`src/rtl/stb_capture_pkg.sv`:
```
// Shared types and constants for the strobe capture controller.
package stb_capture_pkg;

  localparam int CMP_SYNC_STAGES = 2;
  localparam int TIMEOUT_MARGIN  = 16;

  typedef enum logic [6:0] {
    ST_IDLE     = 7'b000_0001,
    ST_WAIT_RDY = 7'b000_0010,
    ST_REQ      = 7'b000_0100,
    ST_WAIT_VLD = 7'b000_1000,
    ST_SETTLE   = 7'b001_0000,
    ST_SAMPLE   = 7'b010_0000,
    ST_DONE     = 7'b100_0000
  } state_e;

endpackage

```
`src/rtl/sync_ff.sv`:
```
// Multi-stage flop synchroniser for asynchronous inputs.
module sync_ff #(
  parameter int WIDTH  = 1,
  parameter int STAGES = 2
) (
  input  logic             clk_i,
  input  logic             rst_i,
  input  logic [WIDTH-1:0] d_i,
  output logic [WIDTH-1:0] q_o
);

  logic [WIDTH-1:0] stage_q [STAGES];
  logic [WIDTH-1:0] stage_d [STAGES];

  always_comb begin
    stage_d[0] = d_i;
    for (int i = 1; i < STAGES; i++) stage_d[i] = stage_q[i-1];
  end

  always_ff @(posedge clk_i) begin
    if (rst_i) begin
      for (int i = 0; i < STAGES; i++) stage_q[i] <= '0;
    end else begin
      for (int i = 0; i < STAGES; i++) stage_q[i] <= stage_d[i];
    end
  end

  assign q_o = stage_q[STAGES-1];

endmodule

```
`src/rtl/stb_capture_ctrl.sv`:
```
// Requests N strobes from the strobe generator, samples the synchronised comparator after each,
// and returns {hits, total, err} on a valid/ready port.
//   state    | meaning
//   IDLE     | waiting for start_i
//   WAIT_RDY | waiting for generator lock
//   REQ      | one-cycle strobe request, timeout limit latched
//   WAIT_VLD | waiting for a stb_valid_i rising edge or timeout
//   SETTLE   | letting the synchroniser/comparator settle
//   SAMPLE   | accumulate one strobe
//   DONE     | result presented until accepted
module stb_capture_ctrl
  import stb_capture_pkg::*;
#(
  parameter int T_CNT_WIDTH   = 32,
  parameter int ACC_WIDTH     = 16,
  parameter int SETTLE_CYCLES = 4
) (
  input  logic                   clk_i,
  input  logic                   rst_i,
  input  logic                   start_i,
  input  logic                   abort_i,
  input  logic [ACC_WIDTH-1:0]   n_stb_i,
  output logic                   busy_o,
  input  logic                   stb_rdy_i,
  input  logic [T_CNT_WIDTH-1:0] stb_period_i,
  output logic                   stb_req_o,
  input  logic                   stb_valid_i,
  input  logic                   cmp_i,
  output logic [ACC_WIDTH-1:0]   hit_cnt_o,
  output logic [ACC_WIDTH-1:0]   total_o,
  output logic                   err_o,
  output logic                   res_valid_o,
  input  logic                   res_ready_i
);

  localparam int TLIM_W = T_CNT_WIDTH + 2;
  localparam int ACCP_W = ACC_WIDTH + 1;
  localparam logic [ACC_WIDTH-1:0] ACC_MAX = '1;
  localparam logic [3:0] SETTLE_LAST = 4'(SETTLE_CYCLES - 1);

  state_e               state_q, state_d;
  logic [ACC_WIDTH-1:0] n_q, n_d, hits_q, hits_d, total_q, total_d;
  logic [ACC_WIDTH-1:0] hit_out_q, hit_out_d, total_out_q, total_out_d;
  logic [TLIM_W-1:0]    tlim_q, tlim_d, wait_q, wait_d, wait_inc;
  logic [3:0]           settle_q, settle_d;
  logic                 err_q, err_d, err_out_q, err_out_d;
  logic                 vld_prev_q, vld_prev_d, stb_req_q, stb_req_d;
  logic                 busy_q, busy_d, res_valid_q, res_valid_d;
  logic                 cmp_s, last_stb;

  sync_ff #(.WIDTH(1), .STAGES(CMP_SYNC_STAGES)) u_cmp_sync (
    .clk_i (clk_i),
    .rst_i (rst_i),
    .d_i   (cmp_i),
    .q_o   (cmp_s)
  );

  // The wait counter runs from 0 in the REQ cycle, so a timeout lands in DONE exactly tlim cycles after REQ.
  assign wait_inc = wait_q + TLIM_W'(1);
  assign last_stb = ({1'b0, total_q} + ACCP_W'(1)) == {1'b0, n_q};

  always_comb begin
    state_d     = state_q;
    n_d         = n_q;
    hits_d      = hits_q;
    total_d     = total_q;
    err_d       = err_q;
    tlim_d      = tlim_q;
    wait_d      = wait_q;
    settle_d    = settle_q;
    hit_out_d   = hit_out_q;
    total_out_d = total_out_q;
    err_out_d   = err_out_q;
    res_valid_d = res_valid_q;
    vld_prev_d  = stb_valid_i;

    case (state_q)
      ST_IDLE: begin
        if (start_i) begin
          n_d     = n_stb_i;
          hits_d  = '0;
          total_d = '0;
          err_d   = 1'b0;
          state_d = (n_stb_i == '0) ? ST_DONE : ST_WAIT_RDY;
        end
      end
      ST_WAIT_RDY: begin
        if (stb_rdy_i) begin
          wait_d  = '0;
          state_d = ST_REQ;
        end
      end
      ST_REQ: begin
        tlim_d  = (TLIM_W'(stb_period_i) << 1) + TLIM_W'(TIMEOUT_MARGIN);
        wait_d  = wait_inc;
        state_d = ST_WAIT_VLD;
      end
      ST_WAIT_VLD: begin
        wait_d = wait_inc;
        if (stb_valid_i && !vld_prev_q) begin
          settle_d = '0;
          state_d  = ST_SETTLE;
        end else if (!stb_rdy_i || (wait_inc >= tlim_q)) begin
          err_d   = 1'b1;
          state_d = ST_DONE;
        end
      end
      ST_SETTLE: begin
        settle_d = settle_q + 4'd1;
        if (settle_q == SETTLE_LAST) state_d = ST_SAMPLE;
      end
      ST_SAMPLE: begin
        total_d = (total_q == ACC_MAX) ? total_q : total_q + 1'b1;
        hits_d  = (cmp_s && (hits_q != ACC_MAX)) ? hits_q + 1'b1 : hits_q;
        if (last_stb) begin
          state_d = ST_DONE;
        end else begin
          wait_d  = '0;
          state_d = ST_REQ;
        end
      end
      ST_DONE: begin
        if (!res_valid_q) begin
          hit_out_d   = hits_q;
          total_out_d = total_q;
          err_out_d   = err_q;
          res_valid_d = 1'b1;
        end else if (res_ready_i) begin
          res_valid_d = 1'b0;
          state_d     = ST_IDLE;
        end
      end
      default: state_d = ST_IDLE;
    endcase

    if (abort_i) begin
      state_d     = ST_IDLE;
      res_valid_d = 1'b0;
    end

    stb_req_d = (state_d == ST_REQ);
    busy_d    = (state_d != ST_IDLE);
  end

  always_ff @(posedge clk_i) begin
    if (rst_i) begin
      state_q     <= ST_IDLE;
      n_q         <= '0;
      hits_q      <= '0;
      total_q     <= '0;
      err_q       <= 1'b0;
      tlim_q      <= '0;
      wait_q      <= '0;
      settle_q    <= '0;
      hit_out_q   <= '0;
      total_out_q <= '0;
      err_out_q   <= 1'b0;
      res_valid_q <= 1'b0;
      vld_prev_q  <= 1'b0;
      stb_req_q   <= 1'b0;
      busy_q      <= 1'b0;
    end else begin
      state_q     <= state_d;
      n_q         <= n_d;
      hits_q      <= hits_d;
      total_q     <= total_d;
      err_q       <= err_d;
      tlim_q      <= tlim_d;
      wait_q      <= wait_d;
      settle_q    <= settle_d;
      hit_out_q   <= hit_out_d;
      total_out_q <= total_out_d;
      err_out_q   <= err_out_d;
      res_valid_q <= res_valid_d;
      vld_prev_q  <= vld_prev_d;
      stb_req_q   <= stb_req_d;
      busy_q      <= busy_d;
    end
  end

  assign busy_o      = busy_q;
  assign stb_req_o   = stb_req_q;
  assign hit_cnt_o   = hit_out_q;
  assign total_o     = total_out_q;
  assign err_o       = err_out_q;
  assign res_valid_o = res_valid_q;

endmodule

```
`config.mk`:
```
export PLATFORM = asap7
export DESIGN_NAME = stb_capture_ctrl
export DESIGN_NICKNAME = d
export VERILOG_FILES = /design/src/rtl/stb_capture_pkg.sv /design/src/rtl/sync_ff.sv /design/src/rtl/stb_capture_ctrl.sv
export SDC_FILE = /design/constraint.sdc
export NUM_CORES = 1
export LEC_CHECK = 0
export BUFFER_PORTS_ARGS = -buffer_cell BUFx2_ASAP7_75t_R
export CORE_MARGIN = 1
export CORE_UTILIZATION = 60
export CORNER = BC
export DETAILED_ROUTE_END_ITERATION = 10
export GPL_TIMING_DRIVEN = 0
export PLACE_DENSITY = 0.94
export SETUP_SLACK_MARGIN = 30.0
export SLEW_MARGIN = 10
export SYNTH_ARGS = -nofsm -noshare
export SYNTH_HDL_FRONTEND = slang
export SYNTH_SLANG_ARGS = --single-unit
```
`constraint.sdc`:
```
# times in ps, capacitances in fF
create_clock -name clk_i -period 570 [get_ports clk_i]
set_input_delay 142.5 -clock clk_i [delete_from_list [all_inputs] [get_ports clk_i]]
set_output_delay 142.5 -clock clk_i [all_outputs]
set_load 10 [all_outputs]
```
; After elaboration in Yosys (flattened, before gate mapping)
; Memories as Yosys holds them, arrays and structs flattened.
; Index checks and enable logic that the tools add are counted.
; Widths: inputs -> output; s select.
[classes]
add_sub_neg = 6
multipliers = 0
n_div = 0
n_lt_le_gt_ge = 1
eq_ne = 21
shifts = 0
muxes = 32
n_bitwise = 3
reduce_logical = 19
[ops]
columns = cell, count
row1 = $pmux 34 s3, 1
row2 = $mux 7, 10
row3 = $mux 34, 2
row4 = $pmux 16 s2, 2
row5 = $pmux 7 s7, 1
row6 = $mux 16, 3
row7 = $add 33x5->34 const B, 1
row8 = $add 34x1->34 const B, 1
row9 = $ge 34x34->1, 1
row10 = $add 16x1->16 const B, 2
row11 = $add 16x1->17 const B, 1
row12 = $eq 17x16->1, 1
row13 = $eq 16x16->1 const B, 1
row14 = $logic_not 16->1, 1
row15 = $ne 16x16->1 const B, 1
row16 = $ne 2x2->1 const B, 8
row17 = $eq 7x3->1 const B, 2
row18 = $mux 1, 10
row19 = $reduce_and 3->1, 3
row20 = $pmux 4 s2, 1
row21 = $eq 7x1->1 const B, 1
row22 = $eq 7x2->1 const B, 1
row23 = $eq 7x4->1 const B, 1
row24 = $eq 7x5->1 const B, 1
row25 = 17 further kinds, 25
[totals]
reg_bits = 165
latch_bits = 0
ram_bits = 2
romBits = 0
in_bits = 56
output_inout_bits = 36
wordCells = 98
n_memories = 1
[mem_list]
columns = memory, depth, word_bits, rd, rd_ports_with_merged_regs, wr, line_no
row1 = u_cmp_sync.stage_q, 2, 1, 2, 0, 2, sync_ff.sv:12  ; logic [WIDTH-1:0] stage_q [STAGES];

; Logic depth before layout (Yosys ltp)
; Gate-level depths: netlist of run 1.
[depth]
depth_word = 8
ltp_mapped = 13
mapped_depth_nobuf = 10

; Cells and area by module
; A second synthesis of run 1 with hierarchy kept.
[unflattened]
hier_cells = 1202
area_unflattened_um2 = 149.503
[modules_own_cells]
columns = mod, instances, cells_each, area_each_um2, seq_area_each_um2
row1 = stb_capture_ctrl, 1, 1196, 148.585, 47.531
row2 = sync_ff, 1, 6, 0.919, 0.583

; Worst setup path after synthesis of run 1
; Ideal clock, no wire load.
[synth_timing]
path_type = input to register
startpoint = input port stb_period_i[4]
endpoint = register tlim_q[32]
setup_time_ps = 15.1
arrival_time_ps = 419.8
t_required_ps = 554.9
path_slack_ps = 135.1
path_stages = 10
path_buffers = 0
cell_sequence = AND3x1 -> AND4x1 -> AND3x1 -> AND4x1 -> AND5x1 -> AND4x1 -> AND5x1 -> AND2x2 -> XOR2x2 -> OA21x2
[synth_via]
elab_chain_len = 1
[synth_lines]
columns = item, line_no
row1 = from (decl), stb_capture_ctrl.sv:25  ; input logic [T_CNT_WIDTH-1:0] stb_period_i,
row2 = $add 33x5->34, stb_capture_ctrl.sv:94  ; tlim_d = (TLIM_W'(stb_period_i) << 1) + TLIM_W'(TIMEOUT_MARGIN);
row3 = to (signal assigned), stb_capture_ctrl.sv:168  ; tlim_q <= tlim_d;
row4 = to (decl), stb_capture_ctrl.sv:44  ; logic [TLIM_W-1:0] tlim_q, tlim_d, wait_q, wait_d, wait_inc;
; Every way passes these cells.
; A chain may end at the register's enable or synchronous reset.

; Worst setup path after layout of run 1
[layout_timing]
startpoint = input port stb_period_i[3]
endpoint = register tlim_q[32]
; The elaborated chain is that of the path after synthesis.

==> impl_metrics.py, run 1 <==
metrics = {
    "synth": {
        "synthFlopType": "DFFHQNx1",
        "yosysTopAreaCellShare": 0.321,
        "yosys_warnings": 1,
        "async_flop_share": 0,
        "synth_nets": 1266,
        "synth.cell_area_um2": 150,
        "ys_seq_area_frac": 0.321,
        "synth.distinct_cells": 43,
        "synth_cells": 1210,
        "synth_area_leaders": "DFFHQNx1, OA211x2, AO21x1",
        "post_synth.cell_area_avg_um2": 0.124,
        "synth-seq-cells": 165,
        "yosysTopAreaCell": "DFFHQNx1",
    },
    "sta": {
        "tns_ps": 0,
        "worst_slew_pin_slew_ps": 67.1,
        "fin_crit_ps": 400,
        "max_freq_ghz": 2.50,
        "finalCritPeriodShare": 0.701,
        "finalSetupViolCount": 0,
        "fin_ws_ps": 170,
        "hold_viol": 0,
        "drv_slew": 0,
        "clock_skew_ps": 5.56,
        "rsz0062_at_grt": "no",
        "slew_headroom": 0.790,
    },
    "min_path": {
        "hold_class": "reg -> reg",
        "worstHoldStart": "u_cmp_sync.stage_q[0][0]",
        "min_to": "u_cmp_sync.stage_q[0][1]",
        "whs_path_depth": 1,
    },
    "flow_run": {
        "maxCapViolations": 0,
    },
    "clock_network": {
        "post-cts-setup-buffer-count": 0,
        "cts_hold_buf": 0,
        "cts_tree": "done",
        "path_clk_slew_ps": 15,
        "worstSkewPairLatency_ps": 66,
        "cts_buffer_depth": 2,
        "numCtsBuffers": 17,
        "cts_root_buf": "BUFx4",
        "numClockSinks": 165,
        "h-tree-depth": 4,
        "cts-resized-gates": 0,
    },
    "placement": {
        "pre_cts_ws_ps": 102,
        "gp_congestion": 0.602,
        "dp_hpwl_um": 2360,
        "io_buffers": 90,
        "placed_cells": 1416,
    },
    "worst_setup_path": {
        "r2r-end": "state_q[5]",
        "cp_max_fo": 6,
        "timing_worst_setup_path_type": "in -> reg",
        "critPathArrivalTime_ps": 452,
        "cp.required_ps": 622,
        "crit_path_start_kind": "primary input",
        "crit_path_cell_trace": "BUFx2 -> AND3x1 -> AND4x1 -> AND3x1 -> AND4x1 -> AND5x1 -> AND4x1 -> AND5x1 -> AND2x2 -> XOR2x2 -> OA21x2",
        "slowest_delay_ps": 35,
        "cp_common_cell": "AND4x1",
        "rr_worst_depth": 13,
        "critPathSlowestCell": "AND4x1",
        "cp-end-kind": "flip-flop",
        "r2r_start": "wait_q[8]",
        "rrSetupSlack_ps": 188,
    },
    "grt": {
        "grt_pass1_vias": 10600,
        "grt_overflow_total": 0,
        "grt_usage": 0.123,
        "grt_pass1_wl_um": 5160,
        "grt_max_degree": 18,
    },
    "die": {
        "die_area_um2": 317,
        "num_rows": 58,
        "core-area_um2": 247,
        "initial_core_util": 0.607,
        "io_pins": 92,
        "die_x_um": 17.8,
        "chipHeight_um": 17.8,
    },
    "route": {
        "drt-total-wl_um": 3290,
        "vias": 11600,
        "route.detailed.wl_per_inst_um": 2.27,
        "drt_iter0_drc": 269,
        "ant_nets": 0,
        "via_per_inst": 7.99,
        "drc": 0,
        "drt_pre_antenna_iters": 4,
    },
    "power_and_ir_drop": {
        "power.leakage_nw": 119,
        "vdd_drop_max_mv": 2.87,
        "powerDensity_nw_per_um2": 5790,
    },
    "cells_and_area": {
        "synthToLayoutAreaGrowth_pct": 11.3,
        "fin_cells": 1448,
        "n_antenna_cell": 0,
        "drive_gt1_frac": 0.385,
        "finalNetCount": 1375,
    },
    "outcome": {
        "status": "completed",
    },
}
-- layout make-up --
cell class	count	area (um^2)
sequential	165	48.1
inverter	133	5.82
tap	116	3.38
buffer	75	5.95
clock inverter	11	2.45
timing repair buffer	90	6.56
multi-input combinational	837	90.1
fill	1159	80.1
clock buffer	21	4.51
-- worst max path at each step --
stage          slack, ps          to            start  cells past startpoint
6_report             170  tlim_q[32]  stb_period_i[3]                     11
5_1_grt              163  tlim_q[32]  stb_period_i[3]                     11
4_1_cts              169  tlim_q[32]  stb_period_i[3]                     11
2_1_floorplan        135  tlim_q[32]  stb_period_i[4]                     10
3_5_place_dp         102  tlim_q[32]  stb_period_i[3]                     11
3_3_place_gp         104  tlim_q[32]  stb_period_i[3]                     11
-- cells by family after synthesis --
logic type	count (synthesis)	share of synthesized area
and+or+nand+nor	400	0.253
AOI/OAI and AO/OA	348	0.253
buffers and inverters	208	0.0785
DFF	165	0.321
xor gates and xnor gates	82	0.0879
adders and majority gates	7	0.00612
-- Yosys cell counts, types with 3 or more instances --
| master | count |
|---|---|
| AND2x4 | 5 |
| INVx1 | 133 |
| OAI21x1 | 25 |
| XNOR2x2 | 49 |
| BUFx3 | 10 |
| AO32x1 | 7 |
| AND3x1 | 63 |
| AO22x1 | 4 |
| OAI22x1 | 8 |
| AO32x2 | 3 |
| BUFx6f | 4 |
| OR5x1 | 8 |
| OA21x2 | 54 |
| MAJx2 | 7 |
| NAND2x1 | 86 |
| NOR2x1 | 39 |
| OR4x1 | 29 |
| NOR2x2 | 11 |
| AO21x1 | 102 |
| AOI21x1 | 35 |
| OR2x2 | 28 |
| AND4x1 | 24 |
| DFFHQNx1 | 165 |
| OR3x1 | 59 |
| NOR3x1 | 6 |
| AND5x1 | 9 |
| BUFx2 | 60 |
| XOR2x2 | 31 |
| OA211x2 | 92 |
| AO221x1 | 8 |
| AND2x2 | 29 |
-- worst max-delay path, delay by kind of cell --
kind | cells | cell delay [ps]
AND/OR/NAND/NOR | 8 | 252
XOR/XNOR | 1 | 25
AO/OA/AOI/OAI | 1 | 15
buffers and inverters | 1 | 15
-- where the power goes --
part / switching [W] / leakage, nW / internal (W)
Combinational: 0.0000362 / 86.0 / 0.0000347
Sequential: 0.00000436 / 27.1 / 0.000441
Clock: 0.000206 / 5.57 / 0.000245
-- metrics by stage --
stage	utilization	hold slack [ps]	cell area [um^2]	power (W)
2_1_floorplan	-	32.8	150	0.000510
3_3_place_gp	0.648	33.0	160	0.000529
3_5_place_dp	0.648	33.5	160	0.000530
4_1_cts	0.676	33.7	167	0.000965
5_1_grt	0.676	34.7	167	0.000980
6_report	0.676	34.0	167	0.000967
-- state kept, by name, indices dropped and copies added, names as in the netlist --
signal,cells
wait_q,34
tlim_q,33
hit_cnt_o,16
hits_q,16
n_q,16
total_o,16
total_q,16
state_q,6
settle_q,4
u_cmp_sync.stage_q,2
busy_o,1
err_o,1
err_q,1
res_valid_o,1
stb_req_o,1
vld_prev_q,1
-- routing by layer --
layer	up-vias	global-route usage	routed length (um)
M3	853	0.273	1740
M6	0	0	0
M5	0	0.0188	60
M7	-	0	0
M1	4447	-	-
M2	6188	0.274	1120
M4	85	0.0283	369
-- cell usage in the layout (no fill, tap or decap), types with 9 or more instances in the layout --
cell type  instances
AND5x1             9
INVx1            133
OAI21x1           25
OR4x1             29
AOI21x1           35
OA21x2            54
XOR2x2            31
OR3x1             59
NOR2x2            11
BUFx3             10
OA211x2           92
AND3x1            63
OR2x2             28
BUFx2            150
XNOR2x2           49
AND4x1            24
DFFHQNx1         165
AO21x1           102
AND2x2            29
NAND2x1           86
NOR2x1            39
BUFx10            16
Power figures use the tool's default switching activity.
==> inputs of run 2 (changes only) <==
--- a/config.mk
+++ b/config.mk
@@ -7,11 +7,11 @@
 export LEC_CHECK = 0
 export BUFFER_PORTS_ARGS = -buffer_cell BUFx2_ASAP7_75t_R
 export CORE_MARGIN = 1
-export CORE_UTILIZATION = 60
+export CORE_UTILIZATION = 55
 export CORNER = BC
 export DETAILED_ROUTE_END_ITERATION = 10
 export GPL_TIMING_DRIVEN = 0
-export PLACE_DENSITY = 0.94
+export PLACE_DENSITY = 0.91
 export SETUP_SLACK_MARGIN = 30.0
 export SLEW_MARGIN = 10
 export SYNTH_ARGS = -nofsm -noshare
==> constraint.sdc (replaced) <==
# times in ps, capacitances in fF
create_clock -name clk_i -period 340 [get_ports clk_i]
set_input_delay 85 -clock clk_i [delete_from_list [all_inputs] [get_ports clk_i]]
set_output_delay 85 -clock clk_i [all_outputs]
set_load 10 [all_outputs]
==> impl_metrics.py, run 2 (synthesized netlist as in run 1, its figures left out) <==
metrics = {
    "route": {
        "drt_pre_antenna_iters": 4,
        "ant_nets": 0,
        "vias": 11900,
        "route.detailed.wl_per_inst_um": 2.25,
        "drc": 0,
        "via_per_inst": 7.94,
        "drt-total-wl_um": 3370,
        "drt_iter0_drc": 352,
    },
    "power_and_ir_drop": {
        "switching_share": 0.253,
        "vdd_drop_max_mv": 6.27,
        "power.leakage_nw": 128,
        "share_comb_of_total_power": 0.078,
        "p_int_w": 0.00119,
        "p_clk_frac": 0.452,
        "p_sw_w": 0.000403,
        "powerDensity_nw_per_um2": 9250,
        "p_seq_frac": 0.470,
    },
    "worst_setup_path": {
        "crit_path_start_kind": "flip-flop",
        "timing_worst_setup_path_type": "reg -> reg",
        "cp_max_fo": 4,
        "cp.required_ps": 396,
        "cp-end-kind": "flip-flop",
        "critPathArrivalTime_ps": 400,
    },
    "clock_network": {
        "cts_hold_buf": 0,
        "path_clk_slew_ps": 14,
        "cts_buffer_depth": 2,
        "numClockSinks": 165,
        "numCtsBuffers": 17,
        "cts_root_buf": "BUFx4",
        "h-tree-depth": 4,
        "worstSkewPairLatency_ps": 66,
        "cts_tree": "done",
    },
    "cells_and_area": {
        "largest-register": "wait_q",
        "n_antenna_cell": 0,
        "finalNetCount": 1418,
        "synthToLayoutAreaGrowth_pct": 14.6,
        "top_regs": "wait_q (34), tlim_q (33)",
        "fill_cells": 1174,
        "layout_commonest_cell": "DFFHQNx1",
        "drive_gt1_frac": 0.420,
        "mostFrequentLayoutCells": "DFFHQNx1, BUFx2, INVx1, AO21x1, OA211x2",
        "largest_reg_flops": 34,
    },
    "flow_run": {
        "maxCapViolations": 0,
    },
    "sta": {
        "fin_ws_ps": -4.32,
        "max_freq_ghz": 2.90,
        "fin_crit_ps": 344,
        "slew_headroom": 0.752,
        "hold_viol": 0,
        "drv_slew": 0,
        "worst_slew_pin_slew_ps": 79.5,
        "finalCritPeriodShare": 1.01,
        "tns_ps": -15.4,
        "clock_skew_ps": 5.64,
        "finalSetupViolCount": 4,
        "rsz0062_at_grt": "yes",
    },
    "grt": {
        "grt_usage": 0.117,
        "grt_max_degree": 17,
        "grt_pass1_wl_um": 5260,
        "grt_overflow_total": 0,
        "grt_pass1_vias": 10800,
    },
    "placement": {
        "dp_hpwl_um": 2380,
        "pre_cts_ws_ps": -39.7,
        "gp_congestion": 0.612,
        "io_buffers": 90,
    },
    "die": {
        "chipHeight_um": 18.5,
        "initial_core_util": 0.562,
        "core-area_um2": 267,
        "io_pins": 92,
        "num_rows": 60,
        "die_area_um2": 343,
        "die_x_um": 18.5,
    },
    "min_path": {
        "hold_class": "reg -> reg",
    },
    "outcome": {
        "status": "finished with violations",
        "violations": "setup timing",
    },
}
## run 2: cell types whose count changed in the layout (fill, tap and decap cells not counted), moves of 3 or more
cell / delta
BUFx3: +34
BUFx6f: +13
DFFHQNx1: -8
DFFHQNx2: +8
AND3x1: -4
AND3x4: +4
BUFx2: -4
INVx5: +3
NOR2x1: -3
NOR2x2: +3
## run 2: final timing paths
check,slack [ps],to,cells after the start,startpoint
worst min register to register,30,u_cmp_sync.stage_q[0][1],1,u_cmp_sync.stage_q[0][0]
worst min-delay path,30,u_cmp_sync.stage_q[0][1],1,u_cmp_sync.stage_q[0][0]
worst max register to register,-4,state_q[1],13,wait_q[6]
worst max-delay path,-4,state_q[1],13,wait_q[6]
## run 2: critical path: stages (launching register included)
cell,delay (ps)
DFFHQNx2,44
OR5x1,36
BUFx6f,15
BUFx3,13
OR5x1,43
BUFx6f,18
OR3x1,21
XOR2x2,30
AO221x1,25
OAI22x1,11
AO211x2,18
AO21x1,19
NOR3x1,16
OA211x2,23
## run 2: layer usage
| metal | routed length (um) | track usage | up-vias |
|---|---|---|---|
| M5 | 120 | 0.0333 | 2 |
| M2 | 1120 | 0.253 | 6322 |
| M1 | - | - | 4535 |
| M3 | 1690 | 0.245 | 884 |
| M4 | 437 | 0.0381 | 131 |
| M7 | 0 | 0 | - |
| M6 | 0 | 0 | 2 |
## run 2: what timing repair did
action                                  in CTS  in global routing
gates resized for setup                     30                  9
endpoints found under the setup margin      66                 65
setup buffers                               34                  4
endpoints found under the hold margin        0                  0
pin swaps                                   22                  7
gates cloned                                 4                  1
## run 2: per-stage QoR
step           hold slack [ps]  std cells  total power [W]  utilization  area, um^2
2_1_floorplan             32.8       1210         0.000856            -         151
3_3_place_gp              33.2       1420         0.000889        0.603         161
3_5_place_dp              33.3       1420         0.000890        0.603         161
4_1_cts                   30.6       1490          0.00158        0.641         171
5_1_grt                   29.6       1495          0.00161        0.644         172
6_report                  30.3       1495          0.00159        0.644         172
## run 2: cell type report
class	instances	area, um^2	area share
multi-input cells	837	91.2	0.531
flip-flops and latches	165	48.2	0.281
repair buffers	133	10.5	0.0613
inverters	133	5.82	0.0339
clock inverters	12	1.74	0.0101
well taps	120	3.50	0.0204
clock buffers	20	4.27	0.0249
plain buffers	75	6.55	0.0381
## run 2: power by group through the flow
stage           logic, W  registers, W  clock network (W)
2_1_floorplan  0.0000853      0.000771                  0
3_3_place_gp    0.000117      0.000772                  0
3_5_place_dp    0.000119      0.000771                  0
4_1_cts         0.000120      0.000748           0.000716
5_1_grt         0.000127      0.000747           0.000737
6_report        0.000123      0.000747           0.000719
==> inputs of run 3 (changes only) <==
--- a/config.mk
+++ b/config.mk
@@ -13,6 +13,7 @@
 export GPL_TIMING_DRIVEN = 0
 export PLACE_DENSITY = 0.91
 export SETUP_SLACK_MARGIN = 30.0
+export SKIP_CTS_REPAIR_TIMING = 1
 export SLEW_MARGIN = 10
 export SYNTH_ARGS = -nofsm -noshare
 export SYNTH_HDL_FRONTEND = slang
==> impl_metrics.py, run 3 (synthesized netlist as in run 1, its figures left out) <==
metrics = {
    "cells_and_area": {
        "mostFrequentLayoutCells": "DFFHQNx1, BUFx2, INVx1, AO21x1, OA211x2",
        "synthToLayoutAreaGrowth_pct": 16.0,
        "fin_cells": 1511,
        "largest-register": "wait_q",
        "fin_area_um2": 174,
        "n_antenna_cell": 0,
        "top_regs": "wait_q (34), tlim_q (33)",
        "fill_cells": 1145,
        "finalNetCount": 1434,
        "layout_commonest_cell": "DFFHQNx1",
        "largest_reg_flops": 34,
        "drive_gt1_frac": 0.430,
    },
    "die": {
        "initial_core_util": 0.562,
        "io_pins": 92,
        "die_area_um2": 343,
        "num_rows": 60,
        "chipHeight_um": 18.5,
        "die_x_um": 18.5,
        "core-area_um2": 267,
    },
    "sta": {
        "drv_slew": 0,
        "finalCritPeriodShare": 1.06,
        "max_freq_ghz": 2.78,
        "worst_slew_pin_slew_ps": 78.3,
        "whs_ps": 30.6,
        "rsz0062_at_grt": "yes",
        "finalSetupViolCount": 35,
        "fin_ws_ps": -19.1,
        "clock_skew_ps": 4.78,
        "hold_viol": 0,
        "fin_crit_ps": 359,
        "slew_headroom": 0.755,
    },
    "worst_setup_path": {
        "rr_worst_depth": 13,
        "cp-end-kind": "flip-flop",
        "cp_max_fo": 8,
        "timing_worst_setup_path_type": "reg -> reg",
        "slowest_delay_ps": 48,
        "crit_path_start_kind": "flip-flop",
        "cp_common_cell": "BUFx6f",
        "critPathArrivalTime_ps": 414,
        "critPathSlowestCell": "DFFHQNx2",
        "cp.required_ps": 395,
        "critPathTopFamily": "simple AND/OR/NAND/NOR gates",
        "crit_path_cell_trace": "OR5x1 -> BUFx6f -> OR3x1 -> BUFx6f -> OR4x1 -> BUFx6f -> XOR2x2 -> XOR2x2 -> OA211x2 -> AND4x1 -> AND4x1 -> OA21x2 -> OA21x2",
        "path_depth": 13,
        "crit_buf_inv": 3,
    },
    "grt": {
        "grt_overflow_total": 0,
        "grt_max_degree": 17,
        "grt_pass1_vias": 10400,
        "grt_usage": 0.111,
        "grt_pass1_wl_um": 4990,
    },
    "power_and_ir_drop": {
        "p_seq_frac": 0.469,
        "p_int_w": 0.00119,
        "vdd_drop_max_mv": 6.33,
        "switching_share": 0.253,
        "p_sw_w": 0.000404,
        "p_clk_frac": 0.452,
        "power.leakage_nw": 130,
        "powerDensity_nw_per_um2": 9150,
        "share_comb_of_total_power": 0.079,
    },
    "placement": {
        "io_buffers": 90,
        "gp_congestion": 0.612,
        "dp_hpwl_um": 2380,
        "postPlaceCellArea_um2": 161,
        "placed_cells": 1420,
    },
    "min_path": {
        "whs_path_depth": 1,
        "hold_class": "reg -> reg",
    },
    "flow_run": {
        "maxCapViolations": 0,
    },
    "clock_network": {
        "cts_buffer_depth": 2,
        "path_clk_slew_ps": 14,
        "numClockSinks": 165,
        "cts_root_buf": "BUFx4",
        "numCtsBuffers": 17,
        "worstSkewPairLatency_ps": 66,
        "h-tree-depth": 4,
        "cts_tree": "done",
    },
    "route": {
        "vias": 12000,
        "via_per_inst": 7.93,
        "route.detailed.wl_per_inst_um": 2.25,
        "drc": 0,
        "drt_iter0_drc": 365,
        "drt_pre_antenna_iters": 4,
        "ant_nets": 0,
        "drt-total-wl_um": 3400,
    },
    "outcome": {
        "violations": "setup timing",
        "status": "finished with violations",
    },
}
-- run 3: cell count changes in the layout (fill, tap and decap cells not counted), sizes merged --
cell and change:
BUF +16
-- run 3: worst paths after layout --
| path | from | slack [ps] | to |
|---|---|---|---|
| worst min register to register | u_cmp_sync.stage_q[0][0] | 31 | u_cmp_sync.stage_q[0][1] |
| worst max-delay path | wait_q[6] | -19 | err_q |
| worst min-delay path | u_cmp_sync.stage_q[0][0] | 31 | u_cmp_sync.stage_q[0][1] |
| worst max register to register | wait_q[6] | -19 | err_q |
-- run 3: through the flow --
stage               TNS (ps)  total power [W]  setup slack, ps   util
finish                  -272          0.00159            -19.1  0.652
global route            -386          0.00161            -23.9  0.652
CTS                     -555          0.00158            -27.5  0.625
detailed placement      -633         0.000890            -39.7  0.603
global placement        -636         0.000889            -37.6  0.603
floorplan              -61.8         0.000856            -13.1      -
-- run 3: power by group through the flow --
stage | clock [W] | combinational [W] | sequential (W)
5_1_grt | 0.000738 | 0.000129 | 0.000747
4_1_cts | 0.000716 | 0.000119 | 0.000748
6_report | 0.000719 | 0.000126 | 0.000747
2_1_floorplan | 0 | 0.0000853 | 0.000771
3_3_place_gp | 0 | 0.000117 | 0.000772
3_5_place_dp | 0 | 0.000119 | 0.000771
-- run 3: per-layer routing --
layer	global-route usage	share of wire	wire (um)	vias to the layer above
M6	0	0	0	0
M4	0.0298	0.13	438	104
M7	0	0	0	-
M5	0.0278	0.033	111	0
M3	0.230	0.51	1730	908
M2	0.250	0.33	1120	6404
M1	-	-	-	4565
-- run 3: cell type report --
class / instances / area, um^2 / area share
buffer: 75 / 6.68 / 0.0384
clock inverter: 12 / 1.74 / 0.00997
inverter: 133 / 5.82 / 0.0334
timing repair buffer: 149 / 12.4 / 0.0711
tap: 120 / 3.50 / 0.0201
clock buffer: 20 / 4.27 / 0.0246
multi-input combinational: 837 / 91.4 / 0.525
sequential: 165 / 48.2 / 0.277
